==> config.mk <==
export PLATFORM = asap7
export DESIGN_NAME = iq_integrate_dump
export DESIGN_NICKNAME = d
export VERILOG_FILES = /design/src/rtl/iq_integrate_dump_pkg.sv /design/src/rtl/iq_accum_channel.sv /design/src/rtl/iq_integrate_dump.sv
export SDC_FILE = /design/constraint.sdc
export NUM_CORES = 2
export LEC_CHECK = 0
export BUFFER_PORTS_ARGS = -buffer_cell BUFx2_ASAP7_75t_R
export CORE_ASPECT_RATIO = 0.8
export CORE_MARGIN = 1
export CORE_UTILIZATION = 65
export CORNER = WC
export DETAILED_ROUTE_END_ITERATION = 8
export PLACE_DENSITY = 0.93
export SLEW_MARGIN = 20
export SYNTH_ARGS = -nofsm -noshare
export SYNTH_HDL_FRONTEND = slang
export SYNTH_SLANG_ARGS = --single-unit
export TNS_END_PERCENT = 100
==> constraint.sdc <==
# times in ps, capacitances in fF
create_clock -name clock -period 4590 [get_ports clock]
set_input_delay 918 -clock clock [delete_from_list [all_inputs] [get_ports clock]]
set_output_delay 918 -clock clock [all_outputs]
set_load 0.5 [all_outputs]
==> src/rtl/iq_integrate_dump_pkg.sv <==
// Shared widths, window-control actions and rounding constant for iq_integrate_dump.
package iq_integrate_dump_pkg;

    typedef enum logic [2:0] {
        ACT_HOLD,
        ACT_ACC,
        ACT_DUMP,
        ACT_CLEAR,
        ACT_RESTART
    } win_act_e;

    function automatic int acc_width(input int bit_width, input int decim_log2);
        return bit_width + decim_log2;
    endfunction

    function automatic int pwr_width(input int bit_width);
        return 2 * bit_width + 1;
    endfunction

    // Half an output LSB in accumulator units; zero when there is no decimation.
    function automatic int round_const(input int decim_log2);
        return (decim_log2 == 0) ? 0 : (1 << (decim_log2 - 1));
    endfunction

endpackage

==> src/rtl/iq_accum_channel.sv <==
// One I or Q integrate-and-dump lane; IQ_INTEGRATE_DUMP_ROUND_EN adds round-half-up with saturation.
module iq_accum_channel
    import iq_integrate_dump_pkg::*;
#(
    parameter int BIT_WIDTH  = 16,
    parameter int DECIM_LOG2 = 3
) (
    input  logic                        clock,
    input  logic                        reset,
    input  win_act_e                    act,
    input  logic signed [BIT_WIDTH-1:0] sample,
    output logic signed [BIT_WIDTH-1:0] out
);

    localparam int ACC_W = acc_width(BIT_WIDTH, DECIM_LOG2);

    logic signed [ACC_W-1:0]     acc_q, acc_d;
    logic signed [BIT_WIDTH-1:0] out_q, out_d;
    logic signed [ACC_W-1:0]     sample_x;
    logic signed [ACC_W-1:0]     sum;
    logic signed [BIT_WIDTH-1:0] dump_val;

`ifdef IQ_INTEGRATE_DUMP_ROUND_EN
    localparam logic signed [ACC_W:0] RND     = (ACC_W+1)'(round_const(DECIM_LOG2));
    localparam logic signed [ACC_W:0] SAT_MAX = (ACC_W+1)'((1 << (BIT_WIDTH - 1)) - 1);
    logic signed [ACC_W:0] sum_r;
    logic signed [ACC_W:0] sum_sh;
`endif

    always_comb begin
        sample_x = ACC_W'(sample);
        sum      = acc_q + sample_x;
`ifdef IQ_INTEGRATE_DUMP_ROUND_EN
        // One guard bit keeps the rounding add from wrapping at full scale.
        sum_r    = {sum[ACC_W-1], sum} + RND;
        sum_sh   = sum_r >>> DECIM_LOG2;
        dump_val = (sum_sh > SAT_MAX) ? SAT_MAX[BIT_WIDTH-1:0] : sum_sh[BIT_WIDTH-1:0];
`else
        dump_val = BIT_WIDTH'(sum >>> DECIM_LOG2);
`endif
    end

    always_comb begin
        acc_d = acc_q;
        out_d = out_q;
        unique case (act)
            ACT_ACC:     acc_d = sum;
            ACT_DUMP: begin
                acc_d = '0;
                out_d = dump_val;
            end
            ACT_CLEAR:   acc_d = '0;
            ACT_RESTART: acc_d = sample_x;
            default:     acc_d = acc_q;
        endcase
    end

    always_ff @(posedge clock or posedge reset) begin
        if (reset) begin
            acc_q <= '0;
            out_q <= '0;
        end else begin
            acc_q <= acc_d;
            out_q <= out_d;
        end
    end

    assign out = out_q;

endmodule

==> src/rtl/iq_integrate_dump.sv <==
// Decimating I/Q integrate-and-dump with pipelined power estimate.
// Optional IQ_INTEGRATE_DUMP_ROUND_EN selects rounded, saturating averages.
module iq_integrate_dump
    import iq_integrate_dump_pkg::*;
#(
    parameter int BIT_WIDTH  = 16,
    parameter int DECIM_LOG2 = 3
) (
    input  logic                                clock,
    input  logic                                reset,
    input  logic                                strobe_in,
    input  logic                                sync,
    input  logic signed [BIT_WIDTH-1:0]         i_in,
    input  logic signed [BIT_WIDTH-1:0]         q_in,
    output logic signed [BIT_WIDTH-1:0]         i_out,
    output logic signed [BIT_WIDTH-1:0]         q_out,
    output logic                                strobe_out,
    output logic [pwr_width(BIT_WIDTH)-1:0]     pwr_out,
    output logic                                strobe_pwr
);

    localparam int PWR_W = pwr_width(BIT_WIDTH);
    localparam int CNT_W = (DECIM_LOG2 > 0) ? DECIM_LOG2 : 1;
    localparam logic [CNT_W-1:0] CNT_MAX = CNT_W'((1 << DECIM_LOG2) - 1);

    logic [CNT_W-1:0] cnt_q, cnt_d;
    logic             strobe_out_q, strobe_out_d;
    logic [PWR_W-1:0] pwr_q, pwr_d;
    logic             strobe_pwr_q, strobe_pwr_d;
    win_act_e         act;
    logic             sync_eff;

    logic signed [2*BIT_WIDTH-1:0] i_ext, q_ext;
    logic [2*BIT_WIDTH-1:0]        i_sq, q_sq;

    // Without decimation every sample dumps, so a restart would be indistinguishable.
    assign sync_eff = sync && (DECIM_LOG2 != 0);

    always_comb begin
        act   = ACT_HOLD;
        cnt_d = cnt_q;
        if (sync_eff && strobe_in) begin
            act   = ACT_RESTART;
            cnt_d = CNT_W'(1);
        end else if (sync_eff) begin
            act   = ACT_CLEAR;
            cnt_d = '0;
        end else if (strobe_in && (cnt_q == CNT_MAX)) begin
            act   = ACT_DUMP;
            cnt_d = '0;
        end else if (strobe_in) begin
            act   = ACT_ACC;
            cnt_d = cnt_q + CNT_W'(1);
        end
        strobe_out_d = (act == ACT_DUMP);
    end

    always_comb begin
        i_ext        = (2*BIT_WIDTH)'(i_out);
        q_ext        = (2*BIT_WIDTH)'(q_out);
        i_sq         = i_ext * i_ext;
        q_sq         = q_ext * q_ext;
        pwr_d        = pwr_q;
        strobe_pwr_d = strobe_out_q;
        if (strobe_out_q)
            pwr_d = PWR_W'(i_sq) + PWR_W'(q_sq);
    end

    always_ff @(posedge clock or posedge reset) begin
        if (reset) begin
            cnt_q        <= '0;
            strobe_out_q <= 1'b0;
            pwr_q        <= '0;
            strobe_pwr_q <= 1'b0;
        end else begin
            cnt_q        <= cnt_d;
            strobe_out_q <= strobe_out_d;
            pwr_q        <= pwr_d;
            strobe_pwr_q <= strobe_pwr_d;
        end
    end

    iq_accum_channel #(.BIT_WIDTH(BIT_WIDTH), .DECIM_LOG2(DECIM_LOG2)) u_i (
        .clock  (clock),
        .reset  (reset),
        .act    (act),
        .sample (i_in),
        .out    (i_out)
    );

    iq_accum_channel #(.BIT_WIDTH(BIT_WIDTH), .DECIM_LOG2(DECIM_LOG2)) u_q (
        .clock  (clock),
        .reset  (reset),
        .act    (act),
        .sample (q_in),
        .out    (q_out)
    );

    assign strobe_out = strobe_out_q;
    assign pwr_out    = pwr_q;
    assign strobe_pwr = strobe_pwr_q;

endmodule
==> asap7_excerpts/config.mk <==
# Excerpt of asap7/config.mk
# The design's config.mk overrides what is set with ?=.
export DONT_USE_CELLS          = *x1p*_ASAP7* *xp*_ASAP7*
export DONT_USE_CELLS          += SDF* ICG*
export IO_PLACER_H             ?= M4
export IO_PLACER_V             ?= M5
export PLACE_DENSITY ?= 0.60
export MIN_ROUTING_LAYER       ?= M2
export MIN_CLK_ROUTING_LAYER   ?= M4
export MAX_ROUTING_LAYER       ?= M7
==> asap7_excerpts/tech.lef <==
# Excerpt of asap7/lef/asap7_tech_1x_201209.lef
LAYER M1
  TYPE ROUTING ;
  DIRECTION VERTICAL ;
  PITCH 0.036 ;
  WIDTH 0.018 ;
END M1
LAYER M2
  TYPE ROUTING ;
  DIRECTION HORIZONTAL ;
  WIDTH 0.018 ;
  PITCH 0.045 0.036 ;
END M2
LAYER M3
  TYPE ROUTING ;
  DIRECTION VERTICAL ;
  PITCH 0.036 ;
  WIDTH 0.018 ;
END M3
LAYER M4
  TYPE ROUTING ;
  DIRECTION HORIZONTAL ;
  PITCH 0.048 ;
  WIDTH 0.024 ;
END M4
LAYER M5
  TYPE ROUTING ;
  DIRECTION VERTICAL ;
  PITCH 0.048 ;
  WIDTH 0.024 ;
END M5
LAYER M6
  TYPE ROUTING ;
  DIRECTION HORIZONTAL ;
  PITCH 0.064 ;
  WIDTH 0.032 ;
END M6
LAYER M7
  TYPE ROUTING ;
  DIRECTION VERTICAL ;
  PITCH 0.064 ;
  WIDTH 0.032 ;
  TYPE ROUTING ;
  DIRECTION VERTICAL ;
END M7
# Excerpt of asap7/lef/asap7sc7p5t_28_R_1x_220121a.lef
SITE asap7sc7p5t
  CLASS CORE ;
  SIZE 0.054 BY 0.270 ;
END asap7sc7p5t
==> asap7_excerpts/setRC.tcl <==
# Excerpt of asap7/setRC.tcl
# Resistance in kohm and capacitance in fF, per um of wire. Final timing uses extracted values instead.
set_layer_rc -layer M2 -resistance 4.62311E-02 -capacitance 1.84542E-01
set_layer_rc -layer M3 -resistance 3.63251E-02 -capacitance 1.53955E-01
set_layer_rc -layer M4 -resistance 2.03083E-02 -capacitance 1.89434E-01
set_layer_rc -layer M5 -resistance 1.93005E-02 -capacitance 1.71593E-01
set_layer_rc -layer M6 -resistance 1.18619E-02 -capacitance 1.76146E-01
set_layer_rc -layer M7 -resistance 1.25311E-02 -capacitance 1.47030E-01
set_wire_rc -signal -resistance 3.23151E-02 -capacitance 1.73323E-01
set_wire_rc -clock -resistance 5.13971E-02 -capacitance 1.44549E-01
==> asap7_excerpts/cells.lib <==
/* Excerpt of the cell library that the flow read, with its values unchanged. Cells: for some kinds
   of gate, the type with the most instances after synthesis. Some cells of the worst setup path
   after layout are included. Some of that path's arcs have their delay table, with only the index
   points near the path's slews and loads. Of an arc's conditions, only those that set its delay on
   the path are kept. The other tables are samples, cut to their first index points. Units and
   nominal conditions, the same in each file, are given once. Everything else is left out. */
/* asap7/lib/NLDM/asap7sc7p5t_INVBUF_RVT_SS_nldm_220122.lib.gz */
library (asap7sc7p5t_INVBUF_RVT_SS_nldm_211120) {
  delay_model : table_lookup;
  capacitive_load_unit (1,ff);
  leakage_power_unit : "1pW";
  time_unit : "1ps";
  voltage_unit : "1V";
  nom_temperature : 100;
  nom_voltage : 0.63;
  operating_conditions (PVT_0P63V_100C) {
    process : 1;
    temperature : 100;
    voltage : 0.63;
  }
  lu_table_template (delay_template_7x7_x1) {
    variable_1 : input_net_transition;
    variable_2 : total_output_net_capacitance;
  }
  cell (BUFx2_ASAP7_75t_R) {
    area : 0.0729;
    pin (Y) {
      direction : output;
      function : "A";
      timing () {
        related_pin : "A";
        timing_sense : positive_unate;
        timing_type : combinational;
        cell_rise (delay_template_7x7_x1) {
          index_1 ("5, 10");
          index_2 ("1.44, 2.88");
          values ( \
            "24.4071, 29.7048", \
            "26.3042, 31.6256" \
          );
        }
      }
    }
    pin (A) {
      direction : input;
      capacitance : 0.5065;
    }
  }
  cell (INVx1_ASAP7_75t_R) {
    area : 0.04374;
    leakage_power () {
      value : 707.158;
    }
    pin (Y) {
      direction : output;
      function : "!A";
    }
    pin (A) {
      direction : input;
      capacitance : 0.578766;
    }
  }
}
/* asap7/lib/NLDM/asap7sc7p5t_SIMPLE_RVT_SS_nldm_211120.lib.gz */
library (asap7sc7p5t_SIMPLE_RVT_SS_nldm_211120) {
  lu_table_template (delay_template_7x7_x1) {
    variable_1 : input_net_transition;
    variable_2 : total_output_net_capacitance;
  }
  power_lut_template (power_template_7x7_x1) {
    variable_1 : input_transition_time;
    variable_2 : total_output_net_capacitance;
  }
  cell (AND2x2_ASAP7_75t_R) {
    area : 0.08748;
    leakage_power () {
      value : 2258.46;
    }
    pin (Y) {
      direction : output;
      function : "(A * B)";
    }
    pin (A) {
      direction : input;
      capacitance : 0.447496;
    }
    pin (B) {
      direction : input;
      capacitance : 0.490388;
    }
  }
  cell (FAx1_ASAP7_75t_R) {
    area : 0.20412;
    leakage_power () {
      value : 2874.07;
    }
    pin (CON) {
      direction : output;
      function : "(!A * !B) + (!A * !CI) + (!B * !CI)";
      timing () {
        related_pin : "CI";
        timing_sense : negative_unate;
        timing_type : combinational;
        when : "(A * !B)";
        cell_fall (delay_template_7x7_x1) {
          index_1 ("10, 20, 40, 80");
          index_2 ("0.72, 1.44, 2.88");
          values ( \
            "21.6189, 28.1491, 41.0496", \
            "24.8813, 31.3667, 44.2687", \
            "31.6799, 38.2585, 50.8605", \
            "41.8858, 50.4605, 65.0699" \
          );
        }
      }
      internal_power () {
        related_pin : "CI";
        when : "(!A * B)";
        rise_power (power_template_7x7_x1) {
          index_1 ("5, 10, 20");
          index_2 ("0.72, 1.44");
          values ( \
            "0.164031, 0.164615", \
            "0.163031, 0.16404", \
            "0.160491, 0.161748" \
          );
        }
      }
    }
    pin (SN) {
      direction : output;
      function : "(A * B * !CI) + (A * !B * CI) + (!A * B * CI) + (!A * !B * !CI)";
    }
    pin (A) {
      direction : input;
      capacitance : 1.68142;
    }
    pin (B) {
      direction : input;
      capacitance : 1.83977;
    }
    pin (CI) {
      direction : input;
      capacitance : 1.3961;
    }
  }
  cell (NOR2x1_ASAP7_75t_R) {
    area : 0.08748;
    leakage_power () {
      value : 1352.53;
    }
    pin (Y) {
      direction : output;
      function : "(!A * !B)";
    }
    pin (A) {
      direction : input;
      capacitance : 0.940205;
    }
    pin (B) {
      direction : input;
      capacitance : 0.955654;
    }
  }
  cell (OR4x1_ASAP7_75t_R) {
    area : 0.10206;
    pin (Y) {
      direction : output;
      function : "(A) + (B) + (C) + (D)";
      timing () {
        related_pin : "D";
        timing_sense : positive_unate;
        timing_type : combinational;
        cell_fall (delay_template_7x7_x1) {
          index_1 ("10, 20, 40, 80");
          index_2 ("0.72, 1.44");
          values ( \
            "57.9101, 64.2198", \
            "59.705, 66.0229", \
            "62.8918, 69.2171", \
            "68.3739, 74.7798" \
          );
        }
      }
    }
    pin (A) {
      direction : input;
      capacitance : 0.553988;
    }
    pin (B) {
      direction : input;
      capacitance : 0.50988;
    }
    pin (C) {
      direction : input;
      capacitance : 0.505853;
    }
    pin (D) {
      direction : input;
      capacitance : 0.524946;
    }
  }
  cell (XNOR2x2_ASAP7_75t_R) {
    area : 0.16038;
    leakage_power () {
      value : 3279.96;
    }
    pin (Y) {
      direction : output;
      function : "(A * B) + (!A * !B)";
      timing () {
        related_pin : "B";
        timing_sense : negative_unate;
        timing_type : combinational;
        when : "!A";
        cell_fall (delay_template_7x7_x1) {
          index_1 ("10, 20");
          index_2 ("1.44, 2.88");
          values ( \
            "52.9318, 58.5412", \
            "55.9515, 61.5495" \
          );
        }
      }
    }
    pin (A) {
      direction : input;
      capacitance : 0.902191;
    }
    pin (B) {
      direction : input;
      capacitance : 0.858791;
    }
  }
}
=== Word level (Yosys, flattened, before mapping) ===
Index checks and enable logic that the tools add are counted.

* Add/subtract/negate cells: 4
* Multiply operators: 2
* Equality and inequality tests: 5
* Muxes and demuxes: 10
* Reductions and logical operators: 5

{| class="wikitable"
|+ Operators with widths
! kind !! number
|-
| 19-bit one-hot mux with 3 select lines || 2
|-
| 16-bit by 16-bit multiplier with 32-bit output || 2
|-
| 19-bit by 16-bit adder with 19-bit output || 2
|-
| 32-bit by 32-bit adder with 33-bit output || 1
|-
| 3-bit two-way mux || 5
|-
| 3-bit by 2-bit == test with 1-bit output, second input constant || 2
|-
| 3-bit == test, second input constant || 2
|-
| 2-bit two-way mux || 2
|-
| 4-bit nonzero test || 1
|-
| 3-bit by 1-bit adder with 3-bit output, second input constant || 1
|-
| 3-bit by 1-bit == test with 1-bit output, second input constant || 1
|-
| 3-bit nonzero test || 1
|-
| 1-bit logical AND || 2
|-
| 2-bit OR reduction || 1
|-
| 1-bit two-way mux || 1
|}

* Register bits: 108
* Input port bits: 36
* Output and inout port bits: 67
* Logic and storage cells: 34

=== Depth between registers and ports, before layout ===
* Depth after elaboration: 8
* Depth in mapped cells: 31
* Mapped depth without buffers: 27

=== Cells and area by module ===
From an unflattened synthesis, not the netlist that was laid out.

* Cells, all modules: 3433
* Area total of the unflattened synthesis: 404.318 um2

{| class="wikitable"
|+ By module, submodules not included
! module !! instances !! cells each !! area an instance (um2) !! seq. area each (um2)
|-
| iq_integrate_dump || 1 || 2576 || 297.869 || 14.405
|-
| iq_accum_channel at u_q || 1 || 428 || 53.232 || 13.268
|-
| iq_accum_channel at u_i || 1 || 429 || 53.217 || 13.268
|}

=== Worst setup path after synthesis ===
OpenSTA, ideal clock, no wires.

* Kind: input -> register
* Start: in q_in[0]
* End: reg u_q.acc_q[17]
* Library setup time: 12.6 ps
* Arrival time: 1841.5 ps
* Data required time: 4577.4 ps
* Path slack: 2735.9 ps
* Cell stages on the path: 24
* Buffers on the path: 0
* Path through: AND2x2 FAx1 FAx1 FAx1 INVx1 FAx1 INVx1 MAJx2 MAJx2 FAx1 INVx1 FAx1 MAJx2 MAJx2 MAJx2 MAJx2 MAJx2 MAJx2 OR4x1 INVx1 AO21x1 XNOR2x2 AO22x1 AO22x1

* Word-level cells in the longest chain between the ends: 2

{| class="wikitable"
|+ RTL lines
! element !! RTL line !! RTL
|-
| start, declared || iq_integrate_dump.sv:14 || <nowiki>input logic signed [BIT_WIDTH-1:0] q_in,</nowiki>
|-
| 19-bit by 16-bit adder with 19-bit output || iq_accum_channel.sv:32 || <nowiki>sum = acc_q + sample_x;</nowiki>
|-
| 19-bit one-hot mux with 3 select lines || iq_accum_channel.sv:46 || <nowiki>unique case (act)</nowiki>
|-
| end signal, assigned || iq_accum_channel.sv:60 || <nowiki>acc_q <= '0;</nowiki>
|-
| end signal, assigned || iq_accum_channel.sv:63 || <nowiki>acc_q <= acc_d;</nowiki>
|-
| end, declared || iq_accum_channel.sv:17 || <nowiki>logic signed [ACC_W-1:0] acc_q, acc_d;</nowiki>
|}

Every way passes these cells.
A chain may end at the register's enable or synchronous reset.

=== Final worst setup path ===
Same ends and word-level chain as after synthesis.

=== Cells and area after synthesis, for the excerpt's cell types ===
{| class="wikitable"
|+ Instances and area
! cell !! number !! area (um2)
|-
| INVx1 || 695 || 30.399
|-
| FAx1 || 340 || 69.401
|-
| XNOR2x2 || 304 || 48.756
|-
| NOR2x1 || 269 || 23.532
|-
| AND2x2 || 161 || 14.084
|-
| BUFx2 || 136 || 9.914
|-
| OR4x1 || 15 || 1.531
|-
| types not in the excerpt (37) || 1238 || 176.389
|-
| total || 3158 || 374.006
|}

=== Slew, load and delay along the final worst setup path ===
With extracted wires. A load is pins plus wire; the timer also models wire resistance, so a delay can differ from the table's value at that load.

* Kind: input -> register
* Arrival at the input port: 918.0 ps

{| class="wikitable"
|+ Arcs
! cell !! timing arc !! transitions !! wire delay to the input (ps) !! slew at the input (ps) !! fanout !! load capacitance (fF) !! cell delay (ps)
|-
| BUFx2 || A to Y || rise to rise || 0.0 || 0.2 || 3 || 2.27 || 25.5
|-
| AND2x2 || B to Y || rise to rise || 0.4 || 22.7 || 1 || 1.51 || 33.9
|-
| FAx1 || CI to CON || rise to fall || 0.1 || 19.0 || 1 || 1.48 || 31.4
|-
| FAx1 || CI to CON || fall to rise || 0.1 || 49.9 || 1 || 1.43 || 50.4
|-
| FAx1 || CI to CON || rise to fall || 0.1 || 76.7 || 1 || 0.82 || 42.2
|-
| INVx1 || A to Y || fall to rise || 0.1 || 47.7 || 2 || 2.62 || 37.4
|-
| FAx1 || CI to CON || rise to fall || 0.1 || 48.6 || 2 || 1.55 || 41.9
|-
| INVx1 || A to Y || fall to rise || 0.1 || 54.1 || 1 || 1.36 || 29.1
|-
| MAJx2 || B to Y || rise to rise || 0.2 || 34.3 || 1 || 0.97 || 42.7
|-
| MAJx2 || C to Y || rise to rise || 0.1 || 16.8 || 1 || 1.56 || 36.9
|-
| FAx1 || CI to CON || rise to fall || 0.1 || 20.9 || 2 || 1.60 || 33.1
|-
| INVx1 || A to Y || fall to rise || 0.1 || 51.9 || 1 || 1.43 || 29.4
|-
| FAx1 || CI to CON || rise to fall || 0.1 || 34.4 || 2 || 1.79 || 39.4
|-
| MAJx2 || C to Y || fall to fall || 0.1 || 55.6 || 1 || 1.14 || 53.2
|-
| MAJx2 || C to Y || fall to fall || 0.1 || 19.3 || 2 || 1.89 || 47.0
|-
| MAJx2 || C to Y || fall to fall || 0.1 || 23.4 || 1 || 1.13 || 45.3
|-
| MAJx2 || C to Y || fall to fall || 0.1 || 19.1 || 2 || 2.02 || 47.5
|-
| MAJx2 || C to Y || fall to fall || 0.1 || 23.8 || 1 || 1.00 || 44.9
|-
| MAJx2 || C to Y || fall to fall || 0.1 || 18.6 || 3 || 2.04 || 47.4
|-
| OR4x1 || D to Y || fall to fall || 0.1 || 24.0 || 1 || 0.62 || 59.5
|-
| INVx1 || A to Y || fall to rise || 0.0 || 22.6 || 1 || 0.60 || 15.0
|-
| AO21x1 || B to Y || rise to rise || 0.0 || 16.0 || 1 || 0.91 || 24.9
|-
| XNOR2x2 || B to Y || rise to fall || 0.1 || 20.0 || 2 || 1.28 || 55.3
|-
| AO22x1 || B2 to Y || fall to fall || 0.1 || 18.6 || 1 || 0.57 || 39.0
|-
| AO22x1 || B1 to Y || fall to fall || 0.0 || 20.5 || 1 || 0.68 || 41.3
|}

* Arrival time: 1914.0 ps
* Data required time: 4669.8 ps
* Path slack: 2755.8 ps

==> reports/qor.yml <==
grt:
  pin_count_of_the_biggest_net_entering_global_routing: 61
  grt_pass1_vias: 24700
  grt_use_total_pct: 13.3
  grt-ovfl-total: 0
  global_route_wire_length_before_repair_um: 12000
die:
  initial_utilization_pct: 65.5
  placement_rows: 79
  dieHeight_um: 23.5
  die_area_sq_um: 676
  die_width_um: 28.8
  core_box_area_sq_um: 571
  floorplan.io_pins: 103
synth:
  post_synth.cell_area_avg_sq_um: 0.118
  most_area_hungry_cell_type_in_the_yosys_netlist: "FAx1_ASAP7_75t_R"
  yosys_register_bits: 108
  syn-instance-count: 3158
  yosys.cell_types.count: 44
  synth.yosys.warnings: 1
  leading_post_synthesis_cells_by_cell_area: "FAx1_ASAP7_75t_R 19%, XNOR2x2_ASAP7_75t_R 13%, DFFASRHQNx1_ASAP7_75t_R 11%"
  synth.top_cell.area_share_pct: 18.6
  synth_seq_area_share_pct: 10.9
  netlist_area_sq_um: 374
worst_setup_path:
  setup.worst_path.start_class: "input pin"
  crit_path_top_delay_cell: "OR4x1_ASAP7_75t_R"
  critPathArrivalTime_ps: 1914
  path_buf_inv: 5
  endpoint_kind: "flip-flop"
  path_max_fanout: 3
  criticalPathCategory: "in -> reg"
  slowest_delay_ps: 59
  path_depth: 25
  critical_path_required_ps: 4670
  worst-r2r-cell-count: 24
  timing.critical_path.mode_cell: "MAJx2_ASAP7_75t_R"
  critical_path.top_delay_family: "adder cells"
placement:
  routabilityCongestion: 0.603
  count_of_buffers_from_port_buffering: 102
  dp.final_hpwl_um: 6060
flow_run:
  maximum_capacitance_violations: 0
drt:
  drt-pass1-iter-count: 5
  vias_per_cell: 7.46
  drt_wl_total_um: 7320
  routedWlPerCell_um: 2.10
  m2_length_um: 2340
  antenna_left: 0
  drc: 0
  drt_first_iter_violations: 653
  detailroute.via_count: 26100
  detailroute.wirelength.m4_um: 1140
  routed-wl-m3_um: 3760
finish:
  antenna_cells: 0
  nets: 3668
  post_route_cells_drive_above_1_share_pct: 38.3
  layout-area-overhead-vs-synth_pct: 3.72
hold_path:
  hold_class: "reg -> reg"
  worst_hold_path.num_cells: 1
cts:
  clock_sinks: 108
  cts_made_buffers: 9
  clock-root-buffer: "BUFx8_ASAP7_75t_R"
  cts_max_level: 3
  tritoncts: "built"
  post_cts.resized_instances: 0
  path_clk_slew_ps: 31
  cts.repair_timing.setup_buffer_count: 0
  worstSkewPairLatency_ps: 88
  cts.path.max_buffers: 2
  hold_buffers: 0
timing:
  fin_skew_ps: 7.79
  period_minus_slack_ps: 1834
  finalSetupViolations: 0
  maxClockFrequency_mhz: 545
  worstMarginPinSlew_ps: 245
  final_hold_fails: 0
  setup_repair_after_global_routing_missed_its_margin: "no"
  drv_slew: 0
  final.period_utilization_pct: 40.0
  setup-tns-final_ps: 0
  maxSlewHeadroom_pct: 23.6
status:
  run_status: "completed"
-- synthesized netlist by cell type --
| master | number |
|---|---|
| TIEHIx1_ASAP7_75t_R | 1 |
| AOI211x1_ASAP7_75t_R | 8 |
| MAJx2_ASAP7_75t_R | 183 |
| AND2x2_ASAP7_75t_R | 161 |
| AOI22x1_ASAP7_75t_R | 3 |
| AOI221x1_ASAP7_75t_R | 5 |
| OA33x2_ASAP7_75t_R | 5 |
| OAI22x1_ASAP7_75t_R | 7 |
| DFFASRHQNx1_ASAP7_75t_R | 108 |
| AND4x1_ASAP7_75t_R | 16 |
| INVx1_ASAP7_75t_R | 695 |
| AO32x1_ASAP7_75t_R | 7 |
| OR4x1_ASAP7_75t_R | 15 |
| AO222x2_ASAP7_75t_R | 27 |
| NAND3x1_ASAP7_75t_R | 11 |
| OR3x1_ASAP7_75t_R | 48 |
| AO221x1_ASAP7_75t_R | 18 |
| XNOR2x1_ASAP7_75t_R | 5 |
| NOR2x1_ASAP7_75t_R | 269 |
| AOI21x1_ASAP7_75t_R | 23 |
| AO21x1_ASAP7_75t_R | 120 |
| OA211x2_ASAP7_75t_R | 46 |
| FAx1_ASAP7_75t_R | 340 |
| OR2x2_ASAP7_75t_R | 87 |
| OA21x2_ASAP7_75t_R | 76 |
| OA222x2_ASAP7_75t_R | 1 |
| BUFx3_ASAP7_75t_R | 4 |
| AO21x2_ASAP7_75t_R | 1 |
| XOR2x2_ASAP7_75t_R | 163 |
| XNOR2x2_ASAP7_75t_R | 304 |
| BUFx2_ASAP7_75t_R | 136 |
| OAI21x1_ASAP7_75t_R | 39 |
| OA22x2_ASAP7_75t_R | 5 |
| OA31x2_ASAP7_75t_R | 6 |
| AND3x1_ASAP7_75t_R | 67 |
| AO22x1_ASAP7_75t_R | 7 |
| AO31x2_ASAP7_75t_R | 4 |
| AND5x1_ASAP7_75t_R | 4 |
| BUFx6f_ASAP7_75t_R | 5 |
| NOR2x2_ASAP7_75t_R | 1 |
| NAND2x1_ASAP7_75t_R | 102 |
| OR5x1_ASAP7_75t_R | 3 |
| NOR3x1_ASAP7_75t_R | 8 |
| AO211x2_ASAP7_75t_R | 14 |
-- cells in the final DEF, fill, tap and decap left out, types with 10 or more instances in the layout --
master                   synthesis  final
BUFx8_ASAP7_75t_R                0     10
BUFx2_ASAP7_75t_R              136    161
MAJx2_ASAP7_75t_R              183    183
INVx1_ASAP7_75t_R              695    692
AND2x2_ASAP7_75t_R             161    161
OR2x2_ASAP7_75t_R               87     87
XNOR2x2_ASAP7_75t_R            304    304
NOR2x1_ASAP7_75t_R             269    269
OAI21x1_ASAP7_75t_R             39     39
XOR2x2_ASAP7_75t_R             163    163
FAx1_ASAP7_75t_R               340    340
OR3x1_ASAP7_75t_R               48     48
AO221x1_ASAP7_75t_R             18     18
NAND3x1_ASAP7_75t_R             11     11
NAND2x1_ASAP7_75t_R            102    102
AO211x2_ASAP7_75t_R             14     14
AOI21x1_ASAP7_75t_R             23     23
TIEHIx1_ASAP7_75t_R              1    108
AO21x1_ASAP7_75t_R             120    120
AND4x1_ASAP7_75t_R              16     16
AND3x1_ASAP7_75t_R              67     67
DFFASRHQNx1_ASAP7_75t_R        108    108
OA21x2_ASAP7_75t_R              76     76
OR4x1_ASAP7_75t_R               15     15
OA211x2_ASAP7_75t_R             46     46
AO222x2_ASAP7_75t_R             27     27
-- state kept, by name, summed over array words and instances (netlist names) --
register	count
u_i.out	16
u_q.out	16
strobe_out	1
u_i.acc_q	19
strobe_pwr	1
pwr_out	33
u_q.acc_q	19
cnt_q	3
-- metal layers --
| metal | GRT usage (%) | part of all wire (%) |
|---|---|---|
| M2 | 31.5 | 32 |
| M3 | 27.7 | 51 |
| M4 | 4.33 | 16 |
| M5 | 1.16 | 1.1 |
| M6 | 0 | 0.014 |
| M7 | 0 | 0 |
-- worst reg2reg max path, stage by stage, from the launching register on --
cell and delay (ps):
DFFASRHQNx1_ASAP7_75t_R 115, BUFx2_ASAP7_75t_R 120, NOR2x1_ASAP7_75t_R 102, XNOR2x2_ASAP7_75t_R 67
XNOR2x2_ASAP7_75t_R 59, FAx1_ASAP7_75t_R 113, XOR2x2_ASAP7_75t_R 76, FAx1_ASAP7_75t_R 63
INVx1_ASAP7_75t_R 30, FAx1_ASAP7_75t_R 60, INVx1_ASAP7_75t_R 30, FAx1_ASAP7_75t_R 213
XOR2x2_ASAP7_75t_R 102, AO32x1_ASAP7_75t_R 44, AO21x1_ASAP7_75t_R 47, AOI211x1_ASAP7_75t_R 51
OR4x1_ASAP7_75t_R 77, AOI21x1_ASAP7_75t_R 26, AO21x1_ASAP7_75t_R 35, XNOR2x2_ASAP7_75t_R 68
OR3x1_ASAP7_75t_R 49, OA211x2_ASAP7_75t_R 58, OR5x1_ASAP7_75t_R 73, OA211x2_ASAP7_75t_R 56
OA211x2_ASAP7_75t_R 57
-- stage by stage --
step	std cells	cell area (sq um)	hold WS (ps)	util, %	setup slack, ps
after global routing	3494	388	87.9	67.9	2727
after global placement	3465	384	83.1	67.3	2677
after detailed placement	3472	385	83.5	67.4	2667
final	3494	388	84.3	67.9	2756
after CTS	3487	387	83.4	67.8	2762
after floorplan	3265	379	79.5	-	2736
-- worst paths after layout --
kind                            startpoint       endpoint  slack, ps
min in group asynchronous            reset   u_q.acc_q[0]        868
max in group asynchronous            reset    pwr_out[31]       3515
worst min-delay path            pwr_out[1]     pwr_out[1]         84
worst max register to register  u_i.out[4]    pwr_out[31]       2787
worst max-delay path               q_in[0]  u_q.acc_q[17]       2756
worst min register to register  pwr_out[1]     pwr_out[1]         84
-- cells by family after synthesis --
| group | synth area share (%) |
|---|---|
| AO/OA/AOI/OAI | 13.7 |
| XOR/XNOR | 20.3 |
| adder cells (fa/ha/maj) | 25.0 |
| buffers and inverters | 11.1 |
| flip-flops | 10.9 |
| other | 0.0117 |
| AND/OR/NAND/NOR | 19.1 |
-- layout make-up --
type                       count  area (sq um)
inverter                     695          30.5
clock buffer                  12          2.03
clock inverter                 3         0.569
timing repair buffer         161          11.8
tap                          198          5.77
sequential                   108          40.9
multi-input combinational   2209           292
fill                        2468           183
tie                          108          4.72
Power is left out: the tool's default activity adds up to more than one toggle a clock period on the data nets, which glitch-free logic cannot reach.
